$ cat src/rtl/vfd_pkg.sv
`default_nettype none
// ============================================================================
// Module   : vfd_pkg
// Purpose  : Shared widths, default parameters and state encoding for the
//            VFD soft-start/soft-stop frequency sequencer.
// Revision : 1.0  initial release
// ============================================================================
package vfd_pkg;

   localparam int FREQ_W       = 10;
   localparam int DEF_FMIN     = 1;
   localparam int DEF_FMAX     = 1000;
   localparam int DEF_STEP     = 1;
   localparam int DEF_STEP_DIV = 500000;

   typedef enum logic [2:0] {
      ST_IDLE    = 3'd0,
      ST_RAMP_UP = 3'd1,
      ST_RAMP_DN = 3'd2,
      ST_HOLD    = 3'd3,
      ST_STOP    = 3'd4
   } vfd_state_e;

   // States in which the step prescaler runs and freq may change
   function automatic logic is_moving(input vfd_state_e s);
      return (s == ST_RAMP_UP) || (s == ST_RAMP_DN) || (s == ST_STOP);
   endfunction

   function automatic logic is_down(input vfd_state_e s);
      return (s == ST_RAMP_DN) || (s == ST_STOP);
   endfunction

endpackage
`default_nettype wire

$ cat src/rtl/vfd_step_tmr.sv
`default_nettype none
// ============================================================================
// Module   : vfd_step_tmr
// Purpose  : Step-rate prescaler; counts 0..STEP_DIV-1 while enabled, pulses
//            o_tick on the terminal count.
// Revision : 1.0  initial release
// ============================================================================
module vfd_step_tmr
   import vfd_pkg::*;
#(
   parameter int STEP_DIV = DEF_STEP_DIV
) (
   input  logic clk_sys,
   input  logic rst,
   input  logic i_clr,
   input  logic i_en,
   output logic o_tick
);

   localparam int CNT_W = (STEP_DIV > 1) ? $clog2(STEP_DIV) : 1;
   localparam logic [CNT_W-1:0] c_LAST = CNT_W'(STEP_DIV - 1);

   logic [CNT_W-1:0] r_cnt;
   logic             w_last;

   assign w_last = (r_cnt == c_LAST);
   assign o_tick = i_en & w_last;

   always_ff @(posedge clk_sys or posedge rst) begin
      if (rst) begin
         r_cnt <= '0;
      end else if (i_clr || !i_en || w_last) begin
         r_cnt <= '0;
      end else begin
         r_cnt <= r_cnt + 1'b1;
      end
   end

endmodule
`default_nettype wire

$ cat src/rtl/vfd_ramp_ctrl.sv
`default_nettype none
// ============================================================================
// Module   : vfd_ramp_ctrl
// Purpose  : Slews the PWM frequency toward an accepted target in fixed steps
//            at a fixed rate. Define VFD_RAMP_SYNC_EN to align each step to a
//            PWM period end (adds the period_done input).
// Revision : 1.0  initial release
// ============================================================================
module vfd_ramp_ctrl
   import vfd_pkg::*;
#(
   parameter int FMIN     = DEF_FMIN,
   parameter int FMAX     = DEF_FMAX,
   parameter int STEP     = DEF_STEP,
   parameter int STEP_DIV = DEF_STEP_DIV
) (
   input  logic              clk_sys,
   input  logic              rst,
   input  logic [FREQ_W-1:0] tgt_freq,
   input  logic              tgt_vld,
   output logic              tgt_rdy,
   input  logic              estop,
   output logic [FREQ_W-1:0] freq,
   output logic              run_en,
   output logic              busy,
   output logic              at_target
`ifdef VFD_RAMP_SYNC_EN
   ,
   input  logic              period_done
`endif
);

   localparam logic [FREQ_W-1:0]   c_FMIN = FREQ_W'(FMIN);
   localparam logic [FREQ_W-1:0]   c_FMAX = FREQ_W'(FMAX);
   localparam logic signed [FREQ_W:0] c_STEP = (FREQ_W + 1)'(STEP);

   vfd_state_e        r_state, w_state_nxt;
   logic [FREQ_W-1:0] r_freq, w_freq_nxt;
   logic [FREQ_W-1:0] r_tgt, w_tgt_nxt;
   logic              r_run, w_run_nxt;
   logic              r_busy, r_at;
   logic              w_clr, w_tick, w_step;
   logic [FREQ_W-1:0] w_tgt_c, w_up_f, w_dn_f;
   logic signed [FREQ_W:0] w_sum, w_dif, w_tgt_s;

   vfd_step_tmr #(.STEP_DIV(STEP_DIV)) u_step_tmr (
      .clk_sys (clk_sys),
      .rst     (rst),
      .i_clr   (w_clr),
      .i_en    (is_moving(r_state)),
      .o_tick  (w_tick)
   );

`ifdef VFD_RAMP_SYNC_EN
   logic r_pend, w_pend_nxt;

   assign w_step = r_pend & period_done;

   // A tick is remembered until the next PWM period end, unless the ramp is disturbed
   always_comb begin
      w_pend_nxt = r_pend;
      if (estop || tgt_vld || (w_state_nxt != r_state)) begin
         w_pend_nxt = 1'b0;
      end else if (w_tick) begin
         w_pend_nxt = 1'b1;
      end else if (w_step) begin
         w_pend_nxt = 1'b0;
      end
   end

   always_ff @(posedge clk_sys or posedge rst) begin
      if (rst) begin
         r_pend <= 1'b0;
      end else begin
         r_pend <= w_pend_nxt;
      end
   end
`else
   assign w_step = w_tick;
`endif

   always_comb begin
      w_tgt_c = tgt_freq;
      if (tgt_freq < c_FMIN) begin
         w_tgt_c = c_FMIN;
      end else if (tgt_freq > c_FMAX) begin
         w_tgt_c = c_FMAX;
      end
   end

   // Signed 11-bit step arithmetic so neither direction can wrap past the target
   assign w_sum   = $signed({1'b0, r_freq}) + c_STEP;
   assign w_dif   = $signed({1'b0, r_freq}) - c_STEP;
   assign w_tgt_s = $signed({1'b0, r_tgt});
   assign w_up_f  = (w_sum > w_tgt_s) ? r_tgt : w_sum[FREQ_W-1:0];
   assign w_dn_f  = (w_dif < w_tgt_s) ? r_tgt : w_dif[FREQ_W-1:0];

   always_comb begin
      w_state_nxt = r_state;
      w_freq_nxt  = r_freq;
      w_tgt_nxt   = r_tgt;
      w_run_nxt   = r_run;
      w_clr       = 1'b0;
      if (estop) begin
         w_state_nxt = ST_IDLE;
         w_freq_nxt  = c_FMIN;
         w_tgt_nxt   = c_FMIN;
         w_run_nxt   = 1'b0;
         w_clr       = 1'b1;
      end else if (tgt_vld) begin
         if (r_state == ST_IDLE) begin
            if (tgt_freq != '0) begin
               w_run_nxt   = 1'b1;
               w_tgt_nxt   = w_tgt_c;
               w_clr       = 1'b1;
               w_state_nxt = (w_tgt_c == c_FMIN) ? ST_HOLD : ST_RAMP_UP;
            end
         end else begin
            if (tgt_freq == '0) begin
               w_state_nxt = ST_STOP;
               w_tgt_nxt   = c_FMIN;
            end else begin
               w_tgt_nxt = w_tgt_c;
               if (w_tgt_c > r_freq) begin
                  w_state_nxt = ST_RAMP_UP;
               end else if (w_tgt_c < r_freq) begin
                  w_state_nxt = ST_RAMP_DN;
               end else begin
                  w_state_nxt = ST_HOLD;
               end
            end
            // Same-direction retargets keep the step phase
            if ((r_state == ST_HOLD) || (is_down(w_state_nxt) != is_down(r_state))) begin
               w_clr = 1'b1;
            end
         end
      end else if (w_step && is_moving(r_state)) begin
         w_freq_nxt = (r_state == ST_RAMP_UP) ? w_up_f : w_dn_f;
         if (w_freq_nxt == r_tgt) begin
            if (r_state == ST_STOP) begin
               w_state_nxt = ST_IDLE;
               w_run_nxt   = 1'b0;
            end else begin
               w_state_nxt = ST_HOLD;
            end
         end
      end
   end

   always_ff @(posedge clk_sys or posedge rst) begin
      if (rst) begin
         r_state <= ST_IDLE;
         r_freq  <= c_FMIN;
         r_tgt   <= c_FMIN;
         r_run   <= 1'b0;
         r_busy  <= 1'b0;
         r_at    <= 1'b0;
      end else begin
         r_state <= w_state_nxt;
         r_freq  <= w_freq_nxt;
         r_tgt   <= w_tgt_nxt;
         r_run   <= w_run_nxt;
         r_busy  <= is_moving(w_state_nxt);
         r_at    <= (w_state_nxt == ST_HOLD);
      end
   end

   assign tgt_rdy   = ~estop;
   assign freq      = r_freq;
   assign run_en    = r_run;
   assign busy      = r_busy;
   assign at_target = r_at;

endmodule
`default_nettype wire

$ cat config.mk
export PLATFORM = ihp-sg13g2
export DESIGN_NAME = vfd_ramp_ctrl
export DESIGN_NICKNAME = d
export VERILOG_FILES = /design/src/rtl/vfd_pkg.sv /design/src/rtl/vfd_step_tmr.sv /design/src/rtl/vfd_ramp_ctrl.sv
export SDC_FILE = /design/constraint.sdc
export NUM_CORES = 1
export LEC_CHECK = 0
export BUFFER_PORTS_ARGS = -buffer_cell sg13g2_buf_2
export CAP_MARGIN = 20
export CORE_ASPECT_RATIO = 2
export CORE_MARGIN = 30
export CORE_UTILIZATION = 35
export DETAILED_ROUTE_END_ITERATION = 10
export GPL_TIMING_DRIVEN = 0
export PLACE_DENSITY = 0.59
export SYNTH_ARGS = -nofsm -noshare
export SYNTH_HDL_FRONTEND = slang
export SYNTH_SLANG_ARGS = --single-unit
export TNS_END_PERCENT = 1
$ cat constraint.sdc
create_clock -name clk_sys -period 2.56 [get_ports clk_sys]
set_input_delay 0 -clock clk_sys [delete_from_list [all_inputs] [get_ports clk_sys]]
set_output_delay 0 -clock clk_sys [all_outputs]
set_load 0.02 [all_outputs]
=== Word level (Yosys, flattened, before mapping) ===
Index checks and enable logic that the tools add are counted.

* Register bits: 45
* Bits in latches: 0
* Memory bits (writable): 0
* ROM bits: 0
* Input port bits: 14
* Output and inout port bits: 14
* Word-level logic and storage cells: 98
* Memories kept: 0

* Add/subtract/negate cells: 3
* Multipliers: 0
* Divide/modulo/power cells: 0
* Order comparisons: 6
* Equality and inequality tests: 18
* Shift operators: 0
* Mux-type cells: 40
* Bitwise logic cells: 2
* Reduce and logical (&&, ||, !) cells: 22

{| class="wikitable"
|+ Operators with widths
! operator !! number
|-
| $mux 10 || 13
|-
| $mux 3 || 10
|-
| $add 19x1->19 const B || 1
|-
| $eq 19x19->1 const B || 1
|-
| $mux 19 || 1
|-
| $eq 3x2->1 const B || 5
|-
| $mux 1 || 13
|-
| $add 10x1->11 const B || 1
|-
| $gt 11x11->1 || 1
|-
| $lt 11x11->1 || 1
|-
| $sub 10x1->11 const B || 1
|-
| $eq 10x1->1 const B || 1
|-
| $eq 10x10->1 || 1
|-
| $gt 10x10->1 || 1
|-
| $gt 10x10->1 const B || 1
|-
| $logic_not 10->1 || 1
|-
| $lt 10x1->1 const B || 1
|-
| $lt 10x10->1 || 1
|-
| $reduce_bool 10->1 || 1
|-
| $eq 3x3->1 const B || 3
|-
| $logic_or 1x1->1 || 9
|-
| $reduce_bool 3->1 || 3
|-
| $eq 3x1->1 const B || 2
|-
| $mux 2 || 3
|-
| other kinds (12) || 15
|}

=== Depth between registers and ports, before layout ===
Gate-level depths: netlist of run 1.

* Word-level depth: 21
* Depth in mapped cells: 17
* Mapped depth without buffers: 13

=== Hierarchy ===
Synthesis of run 1 repeated with hierarchy kept, for this count alone.

* Cells, all modules: 687
* Area total of the unflattened synthesis: 8648.5 um2

{| class="wikitable"
|+ By module, submodules not included
! module !! times used !! cells an instance !! area each (um2) !! seq. area each (um2)
|-
| vfd_ramp_ctrl || 1 || 587 || 6783.3 || 1273.7
|-
| vfd_step_tmr || 1 || 100 || 1865.2 || 930.8
|}

=== Least setup slack after synthesis of run 1 ===
OpenSTA, ideal clock, no wires.

* Kind: flip-flop to flip-flop
* Start: reg r_freq[1], in the netlist freq[1]
* End: reg r_busy, in the netlist busy
* Setup time: 122 ps
* Arrival: 1970 ps
* Required time: 2438 ps
* Slack: 468 ps
* Cell stages (with the launch flop): 14
* Buffers on the path: 2
* Period minus slack after synthesis: 2092 ps
* Cells stage by stage: dfrbpq_1 -> buf_8 -> nand3b_1 -> buf_4 -> nor3_2 -> mux2_1 -> nor4_1 -> a221oi_1 -> or2_1 -> a22oi_1 -> nand2_1 -> or3_1 -> a221oi_1 -> mux2_1

* Longest elaborated chain between the ends: 13

{| class="wikitable"
|+ RTL lines
! item !! RTL line !! text
|-
| start: declaration || vfd_ramp_ctrl.sv:38 || <nowiki>logic [FREQ_W-1:0] r_freq, w_freq_nxt;</nowiki>
|-
| start signal: assignment || vfd_ramp_ctrl.sv:153 || <nowiki>r_freq <= c_FMIN;</nowiki>
|-
| start signal: assignment || vfd_ramp_ctrl.sv:160 || <nowiki>r_freq <= w_freq_nxt;</nowiki>
|-
| branches (longest 8 deep; another with $sub 10x1->11) || - ||
|-
| $mux 3 * || vfd_ramp_ctrl.sv:110 || <nowiki>end else if (tgt_vld) begin</nowiki>
|-
| $mux 3 * || vfd_ramp_ctrl.sv:104 || <nowiki>if (estop) begin</nowiki>
|-
| $eq 3x1->1 or $eq 3x2->1 (tied branches) || vfd_pkg.sv:26 || <nowiki>return (s == ST_RAMP_UP) || (s == ST_RAMP_DN) || (s == ST_STOP);</nowiki>
|-
| $logic_or 1x1->1 || vfd_pkg.sv:26 ||
|-
| $logic_or 1x1->1 * || vfd_pkg.sv:26 ||
|-
| end signal: assignment || vfd_ramp_ctrl.sv:163 || <nowiki>r_busy <= is_moving(w_state_nxt);</nowiki>
|-
| end: declaration || vfd_ramp_ctrl.sv:41 || <nowiki>logic r_busy, r_at;</nowiki>
|}

Mark *: on every way between the ends. The select of a mux whose other input is x is not followed.
A chain may end at the register's enable or synchronous reset.

=== Worst setup path after layout of run 1 ===
Same ends and word-level chain as after synthesis.

==> key figures, run 1 <==
Critical path
  • Startpoint Class: flip-flop
  • Setup CP Type: reg -> reg
  • Worst Path Arrival: 2.52 ns
  • R2R cell count: 16
  • R2r startpoint: freq[1]$_DFFE_PP0P_
  • Worst EP required: 2.62 ns
  • CP endpoint kind: flip-flop
  • RR Endpoint: busy$_DFF_PP0_
  • CP max FO: 8
  • CP max stage cell: mux2_1
  • R2r setup slk: about 0.095 ns
  • Worst path max stage delay: around 0.21 ns
  • Crit-path cells: buf_8, buf_2, nand3b_1, buf_4, buf_4, nor4_2, buf_2, mux2_1, a22oi_1, nand2b_1, nand4_1, a21oi_1, nand2_2, or3_1, a221oi_1, mux2_1

Logic synthesis
  • Most frequent cells after synthesis: 70 x nor2_1, 52 x nand2_1, 45 x dfrbpq_1, 44 x o21ai_1, 33 x a21oi_1
  • Syn Nets: about 600
  • Syn Area/Cell: approximately 13 sq um
  • Synth area leader: dfrbpq_1
  • Synth warn: 1
  • Post-Syn Instances: 595
  • Post-synth cell types: 37
  • Count leader, synth: nor2_1
  • Top post-synthesis cells by area: dfrbpq_1 29%, nor2_1 6.7%, o21ai_1 5.2%
  • Top cell type's share of synthesized area: 0.289
  • Ys flop type: dfrbpq_1
  • Synth Register Bits: 45
  • Seq/Total Area, Yosys: 0.289
  • Synth Cell Area: 7620 sq um

Layout
  • Post-Layout Inst Area: about 8600 sq um
  • Final Non-Filler Cells: 688
  • Net total in the final layout: 701
  • Diode count: 0
  • Fin util: 0.400
  • Ratio of cells with drive above 1 in the final layout: 0.132
  • Area growth from synthesis to layout: 13.1%

Placement
  • Placed Instances: 654
  • DP HPWL: 14300 um
  • Placed cell area: 8080 sq um
  • Number of port buffers: 21
  • Worst slack, placed: -0.266 ns
  • Routability cong.: 0.490

Hold path
  • Hold Path Cell Cnt: 3
  • Hold Path Class: in -> reg
  • Hold path start: tgt_freq[5]
  • WHS Endpoint: r_tgt[5]$_DFFE_PP0P_

Timing
  • Worst-Margin Slew: 0.903 ns
  • Endpoints failing setup: 0
  • Worst Hold Margin: 0.0143 ns
  • Slew headroom: 0.640
  • Hold Violations, Final: 0
  • Final setup margin: 0.0949 ns
  • Crit share post-route: 0.963
  • Fin. max-slew vios: 0
  • Post-route setup TNS: 0 ns
  • Fin crit period: about 2.5 ns
  • FMAX: between 0.4 and 0.5 GHz
  • Unrepaired setup endpoints after global routing: yes
  • Pins over their fanout limit: 0
  • Clk_skew: ~0.0055 ns

Drt
  • WL final: between 15000 and 20000 um
  • Metal3 WL: 8330 um
  • DR WL Metal4: 870 um
  • WL Metal2: 9130 um
  • Detail-routed net length per standard cell: between 20 and 30 um
  • First DRT Iteration DRCs: 334
  • Drt pass-1 iters: 5
  • Via Count: 4597
  • Uppermost layer routed: Metal5
  • Post-route ant nets: 0
  • Drc violations: 0
  • Via density: 6.68

Die
  • Core area: 21600 sq um
  • Die height: 269 um
  • Row count: 55
  • Initial core utilization: 0.353
  • Die W: 164 um
  • I/O Pins: 28
  • # Taps: 0
  • Die Footprint: approximately 44000 sq um

Power and ir drop
  • Max VDD drop: 0.00210 V
  • Pwr dens: 190 nW/um^2
  • Final Power: 1.64 mW
  • P_leak: 829 nW

CTS
  • CTS Hold Bufs: 0
  • Root Buffer: buf_8
  • CTS Buf Count: 9
  • CTS tree: done
  • # clock sinks: 45
  • Worst-path clk slew: 0.03 ns
  • Clock Path Buffers: 2
  • Skew-Pair Late Insertion Delay: 0.18 ns
  • CTS H-tree depth: 3

Global routing
  • Total GRT Usage: 0.0560
  • Vias in the first global route: 4328
  • Initial antenna violation count: 0
  • Total grt overflow: 0
  • Largest net degree at the start of global routing: 9
  • Global-route wire length before repair: between 20000 and 30000 um

Job
  • Max-Cap Viols: 0

Status
  • Outcome: finished clean
## worst max path at each step
stage	start	end	slack [ns]	cells after the start
6_report	freq[1]$_DFFE_PP0P_	busy$_DFF_PP0_	0.09	16
5_1_grt	freq[2]$_DFFE_PP0P_	busy$_DFF_PP0_	-0.03	22
4_1_cts	freq[1]$_DFFE_PP0P_	busy$_DFF_PP0_	0.003	16
3_5_place_dp	freq[1]$_DFFE_PP0P_	freq[2]$_DFFE_PP0P_	-0.27	17
3_3_place_gp	freq[1]$_DFFE_PP0P_	busy$_DFF_PP0_	0.15	12
2_1_floorplan	freq[1]$_DFFE_PP0P_	busy$_DFF_PP0_	0.47	13
## critical path: cells and delay by family (launching register included)
family / cells / cell delay, ns
compound gates: 3 / 0.46
flops: 1 / 0.20
buf+inv: 5 / 0.54
simple gates: 6 / 0.76
mux: 2 / 0.38
## cell type report
type / count / area [sq um]
buffer: 54 / 510
clock buffer: 9 / 212
clock inverter: 3 / 16.3
fill: 1450 / 12900
inverter: 29 / 161
multi-input combinational: 467 / 4820
sequential: 45 / 2210
timing repair buffer: 81 / 691
## cells in the final DEF (no fill, tap or decap), drive strengths merged
cell / synthesis / layout
nand4: 10 / 10
nor4: 19 / 19
nand3b: 9 / 9
and3: 5 / 5
a221oi: 20 / 20
or4: 4 / 4
nor2: 71 / 71
nand3: 21 / 21
buf: 54 / 144
or2: 9 / 9
nand2b: 16 / 16
xor2: 15 / 15
mux2: 14 / 14
nor3: 24 / 24
nor2b: 27 / 27
dfrbpq: 45 / 45
xnor2: 23 / 23
inv: 29 / 32
a22oi: 15 / 15
and2: 21 / 21
and4: 3 / 3
a21o: 7 / 7
or3: 4 / 4
a21oi: 34 / 34
nand2: 52 / 52
o21ai: 44 / 44
## layer usage
| layer | vias to the layer above | GRT usage |
|---|---|---|
| Metal2 | 2160 | 0.135 |
| Metal5 | - | 0 |
| Metal3 | 156 | 0.0919 |
| Metal4 | 2 | 0.00131 |
| Metal1 | 2279 | - |
## report_power, final
group	total, mW	internal (mW)	switching, mW
clock network	0.464	0.262	0.201
registers	0.970	0.967	0.00289
logic	0.202	0.0773	0.124
total	1.64	1.31	0.328
## flip-flops by register name, summed over array words and instances (netlist names)
register	cells
at_target	1
busy	1
freq	10
r_state	3
r_tgt	10
run_en	1
u_step_tmr.r_cnt	19
## timing repair
action,CTS,global route
gates resized for setup,10,20
setup endpoints to repair,25,24
pin swaps,6,17
setup buffers,3,19
## kinds of logic after synthesis
logic type                count (synthesis)  share of synthesized area
and+or+nand+nor                         295                      0.352
AOI/OAI and AO/OA                       120                      0.165
buffers and inverters                    83                     0.0879
DFF                                      45                      0.289
xor gates and xnor gates                 38                     0.0724
muxes                                    14                     0.0334
(Power assumes the default switching activity.)
==> inputs of run 2 (changes only) <==
--- a/config.mk
+++ b/config.mk
@@ -8,7 +8,7 @@
 export BUFFER_PORTS_ARGS = -buffer_cell sg13g2_buf_2
 export CAP_MARGIN = 20
 export CORE_ASPECT_RATIO = 2
-export CORE_MARGIN = 30
+export CORE_MARGIN = 17
 export CORE_UTILIZATION = 35
 export DETAILED_ROUTE_END_ITERATION = 10
 export GPL_TIMING_DRIVEN = 0
==> run 2 against run 1 <==
  * Register-to-register slack about the same
  * Power up 0.80%
  * Sequential power about the same
  * Critical path depth stayed put
  * Largest cell class unchanged
  * Clock power about the same
  * Clock skew about the same
  * Worst hold slack improved by 0.0086 ns
  * Maximum frequency is 0.12% higher
  * Sequential share of layout area fell by 0.41 points
  * Core utilization is 1.4 points higher
  * Largest power group unchanged
  * Critical path type unchanged
==> key figures, run 2 (synthesis results as in run 1) <==
Layout
  • Area growth from synthesis to layout: 15.1%
  • Commonest cells after routing, fill and taps aside: 80 x buf_1, 70 x nor2_1, 51 x nand2_1
  • Post-Layout Inst Area: a little under 9000 sq um
  • Commonest non-fill, non-tap cell in the layout: buf_1
  • Top reg by flops: u_step_tmr.r_cnt
  • Ratio of cells with drive above 1 in the final layout: 0.148
  • Max FFs per register: 19
  • Fin util: 0.414
  • Diode count: 0
  • Net total in the final layout: between 700 and 800

CTS
  • Worst-path clk slew: 0.03 ns
  • # clock sinks: 45
  • CTS H-tree depth: 3
  • Root Buffer: buf_8
  • Clock Path Buffers: 2
  • CTS tree: done
  • Skew-Pair Late Insertion Delay: 0.18 ns
  • CTS Buf Count: 9

Timing
  • Slew headroom: 0.607
  • Final setup margin: 0.0979 ns
  • FMAX: 0.406 GHz
  • Crit share post-route: 0.962
  • Endpoints failing setup: 0
  • Clk_skew: 0.00504 ns
  • Pins over their fanout limit: 0
  • Worst Hold Margin: 0.0229 ns
  • Post-route setup TNS: 0 ns
  • Hold Violations, Final: 0
  • Worst-Margin Slew: 0.985 ns
  • Fin. max-slew vios: 0
  • Fin crit period: 2.46 ns

Global routing
  • Total grt overflow: 0
  • Largest net degree at the start of global routing: 9
  • Vias in the first global route: 4380
  • Total GRT Usage: 0.0888
  • Global-route wire length before repair: 32100 um
  • Initial antenna violation count: 0

Critical path
  • CP max FO: 8
  • CP bufs+invs: 5
  • Setup CP Type: reg -> reg
  • Startpoint Class: flip-flop
  • Worst path max stage delay: roughly 0.25 ns
  • Cell family with most CP delay: simple AND/OR/NAND/NOR gates
  • Crit path depth: 16
  • CP max stage cell: a221oi_1
  • Crit-path cells: buf_8, nand3b_1, buf_4, buf_16, mux2_1, nor4_2, nand3_1, a221oi_1, a21o_1, buf_1, nand3_1, a21oi_2, nor3_2, o21ai_1, buf_1, and2_1
  • Worst EP required: 2.63 ns
  • Worst Path Arrival: 2.53 ns
  • R2R cell count: 16
  • R2r setup slk: roughly 0.098 ns
  • CP endpoint kind: flip-flop

Drt
  • Drc violations: 0
  • First DRT Iteration DRCs: 475
  • Detail-routed net length per standard cell: 31.1 um
  • WL final: 21700 um
  • Drt pass-1 iters: 4
  • Via Count: 4830
  • Via density: 6.92
  • Post-route ant nets: 0

Hold path
  • Hold Path Class: in -> reg
  • Hold Path Cell Cnt: 3

Placement
  • Worst slack, placed: -0.538 ns
  • Placed cell area: 8090 sq um
  • Routability cong.: 0.493
  • Number of port buffers: 21
  • DP HPWL: 17400 um

Die
  • Die height: 243 um
  • Initial core utilization: 0.360
  • Die Footprint: 33600 sq um
  • Die W: 138 um
  • I/O Pins: 28
  • # Taps: 0
  • Row count: between 50 and 60
  • Core area: ~21000 sq um

Power and ir drop
  • Max VDD drop: 0.00672 V
  • Pwr dens: 188 nW/um^2
  • P_leak: 802 nW

Status
  • Outcome: finished clean

Job
  • Max-Cap Viols: 0
run 2: path summary, 6_finish.rpt:
check	to	startpoint
worst max register to register	r_state[2]$_DFF_PP0_	freq[1]$_DFFE_PP0P_
worst max-delay path	r_state[2]$_DFF_PP0_	freq[1]$_DFFE_PP0P_
max in group asynchronous	u_step_tmr.r_cnt[14]$_DFF_PP0_	rst
worst min-delay path	r_tgt[5]$_DFFE_PP0P_	tgt_freq[5]
worst min register to register	run_en$_DFFE_PP0P_	run_en$_DFFE_PP0P_
min in group asynchronous	r_tgt[5]$_DFFE_PP0P_	rst
run 2: layout make-up:
cell class,count,area (sq um)
inverters,29,163
plain buffers,53,499
repair buffers,92,831
multi-input cells,467,4830
clock buffers,9,212
flip-flops and latches,45,2210
fillers,1391,12400
clock inverters,3,16.3
run 2: tightest hold or removal path, delay by kind of cell:
family	cells	cell delay, ns
AO/OA/AOI/OAI	1	0.05
buffers and inverters	1	0.07
AND/OR/NAND/NOR	1	0.04
run 2: per-layer routing:
metal   up-vias  track usage  routed length [um]
Metal4        6       0.0314                3320
Metal5        -            0                   6
Metal3      337       0.0908                6690
Metal1     2296            -                   -
Metal2     2191        0.261               11700
run 2: metrics by stage:
step           power, mW  cells
3_5_place_dp        1.18    655
6_report            1.65    698
3_3_place_gp        1.17    616
4_1_cts             1.65    682
2_1_floorplan       1.11    595
5_1_grt             1.70    698
run 2: power breakdown:
part	switching [mW]	internal [mW]	total [mW]
combinational	0.135	0.0816	0.216
sequential	0.00307	0.967	0.971
clock	0.199	0.262	0.462
run 2: what timing repair did:
action                                  in CTS  in global routing
pin swaps                                   11                 22
setup buffers                               15                 19
endpoints found under the hold margin        0                  0
endpoints found under the setup margin      31                 22
hold buffers                                 0                  0
resized for setup                           24                 20
==> inputs of run 3 (changes only) <==
--- a/config.mk
+++ b/config.mk
@@ -7,7 +7,7 @@
 export LEC_CHECK = 0
 export BUFFER_PORTS_ARGS = -buffer_cell sg13g2_buf_2
 export CAP_MARGIN = 20
-export CORE_ASPECT_RATIO = 2
+export CORE_ASPECT_RATIO = 1.4
 export CORE_MARGIN = 17
 export CORE_UTILIZATION = 35
 export DETAILED_ROUTE_END_ITERATION = 10
==> run 3 against run 2 <==
  * Setup slack worse by 0.058 ns
  * Highest routed layer unchanged
  * Design area is 1.7% higher
  * Clock skew is 0.00073 ns lower
  * Largest power group unchanged
==> key figures, run 3 (synthesis results as in run 1) <==
Power and ir drop
  • Max VDD drop: 0.00324 V
  • Final Power: about 1.6 mW
  • P_leak: about 800 nW
  • Pwr dens: 183 nW/um^2

Drt
  • Via density: 6.87
  • Post-route ant nets: 0
  • Drc violations: 0
  • Detail-routed net length per standard cell: 28.5 um
  • First DRT Iteration DRCs: 471
  • Drt pass-1 iters: 5
  • Via Count: 4948
  • WL final: 20500 um

Timing
  • Slew headroom: 0.673
  • Unrepaired setup endpoints after global routing: yes
  • Pins over their fanout limit: 0
  • Hold Violations, Final: 0
  • Endpoints failing setup: 0
  • Post-route setup TNS: 0 ns
  • Worst-Margin Slew: about 0.82 ns
  • Fin crit period: 2.52 ns
  • Fin. max-slew vios: 0
  • FMAX: approximately 0.40 GHz
  • Crit share post-route: 0.984
  • Clk_skew: 0.00431 ns

Die
  • Core area: 21100 sq um
  • Row count: 45
  • I/O Pins: 28
  • Initial core utilization: 0.360
  • Die Footprint: 33100 sq um
  • # Taps: 0
  • Die W: 159 um
  • Die height: 209 um

Global routing
  • Vias in the first global route: 4335
  • Total GRT Usage: 0.0802
  • Global-route wire length before repair: 30100 um
  • Total grt overflow: 0
  • Largest net degree at the start of global routing: 9
  • Initial antenna violation count: 0

Placement
  • Routability cong.: approximately 0.51
  • Number of port buffers: 21
  • DP HPWL: 15800 um
  • Placed cell area: 8080 sq um

Layout
  • Fin util: 0.421
  • Fill cell count: 1364
  • Area of the multi-input gates: a little under 5000 sq um
  • Max FFs per register: 19
  • Post-Layout Inst Area: 8910 sq um
  • Net total in the final layout: 733
  • Top reg by flops: u_step_tmr.r_cnt
  • Area growth from synthesis to layout: 17.0%
  • Reg area: 2210 sq um
  • Commonest non-fill, non-tap cell in the layout: buf_1
  • Commonest cells after routing, fill and taps aside: 108 x buf_1, 70 x nor2_1, 51 x nand2_1
  • Diode count: 0
  • Ratio of cells with drive above 1 in the final layout: 0.131

CTS
  • Root Buffer: buf_8
  • Clock Path Buffers: 2
  • # clock sinks: 45
  • CTS tree: done
  • Skew-Pair Late Insertion Delay: 0.18 ns
  • Worst-path clk slew: 0.03 ns
  • CTS H-tree depth: 3
  • CTS Buf Count: 9

Critical path
  • Setup CP Type: reg -> out
  • R2r setup slk: 0.08 ns
  • CP max stage cell: dfrbpq_2
  • CP endpoint kind: output port
  • RR Endpoint: busy$_DFF_PP0_
  • R2R cell count: 16
  • Worst EP required: 2.56 ns
  • CP max FO: 2
  • R2r startpoint: freq[1]$_DFFE_PP0P_
  • Worst Path Arrival: 2.52 ns
  • Most used cell, CP: buf_1
  • Startpoint Class: flip-flop
  • Worst path max stage delay: 0.19 ns

Hold path
  • Hold path start: tgt_freq[5]
  • Hold Path Cell Cnt: 3
  • Hold Path Class: in -> reg
  • WHS Endpoint: r_tgt[5]$_DFFE_PP0P_

Status
  • Outcome: finished clean

Job
  • Max-Cap Viols: 0
-- run 3: layout make-up --
cell class	instances	share of cell area
plain buffers	54	0.0572
flip-flops and latches	45	0.248
clock inverters	3	0.00183
repair buffers	113	0.111
multi-input cells	467	0.540
clock buffers	9	0.0238
inverters	29	0.0181
-- run 3: worst max path at each step --
stage          slack (ns)           startpoint  cells past startpoint             endpoint
3_5_place_dp        -0.34  freq[1]$_DFFE_PP0P_                     17  freq[5]$_DFFE_PP0P_
2_1_floorplan        0.47  freq[1]$_DFFE_PP0P_                     13       busy$_DFF_PP0_
5_1_grt             -0.12  freq[1]$_DFFE_PP0P_                     31              freq[1]
6_report             0.04  freq[1]$_DFFE_PP0P_                     31              freq[1]
3_3_place_gp          0.1  freq[4]$_DFFE_PP0P_                     12       busy$_DFF_PP0_
4_1_cts              0.01  freq[1]$_DFFE_PP0P_                     16       busy$_DFF_PP0_
-- run 3: layer usage --
layer / global-route usage / routed length (um) / vias to the layer above
Metal5: 0 / 8 / -
Metal4: 0.0142 / 2160 / 8
Metal3: 0.0964 / 7190 / 318
Metal1: - / - / 2331
Metal2: 0.231 / 11100 / 2291
-- run 3: through the flow --
stage | setup slack, ns | hold slack (ns) | std cells
2_1_floorplan | 0.468 | 0.106 | 595
3_3_place_gp | 0.0972 | 0.204 | 616
3_5_place_dp | -0.335 | 0.209 | 654
4_1_cts | 0.0118 | 0.0125 | 674
5_1_grt | -0.119 | 0.00766 | 720
6_report | 0.0397 | 0.0268 | 720
-- run 3: what timing repair did --
item | CTS | global route
setup buffers | 8 | 48
pin swaps | 10 | 17
hold buffers | 0 | 0
setup endpoints to repair | 22 | 22
resized for setup | 18 | 19
-- run 3: where the power goes --
group,total [mW],switching (mW),internal (mW)
Clock,0.449,0.186,0.262
Combinational,0.206,0.128,0.0782
Sequential,0.971,0.00290,0.968
-- run 3: worst max-delay path: cells and delay by family, from the launching register on --
family | cells | cell delay (ns)
buf+inv | 31 | 2.17
flops | 1 | 0.19
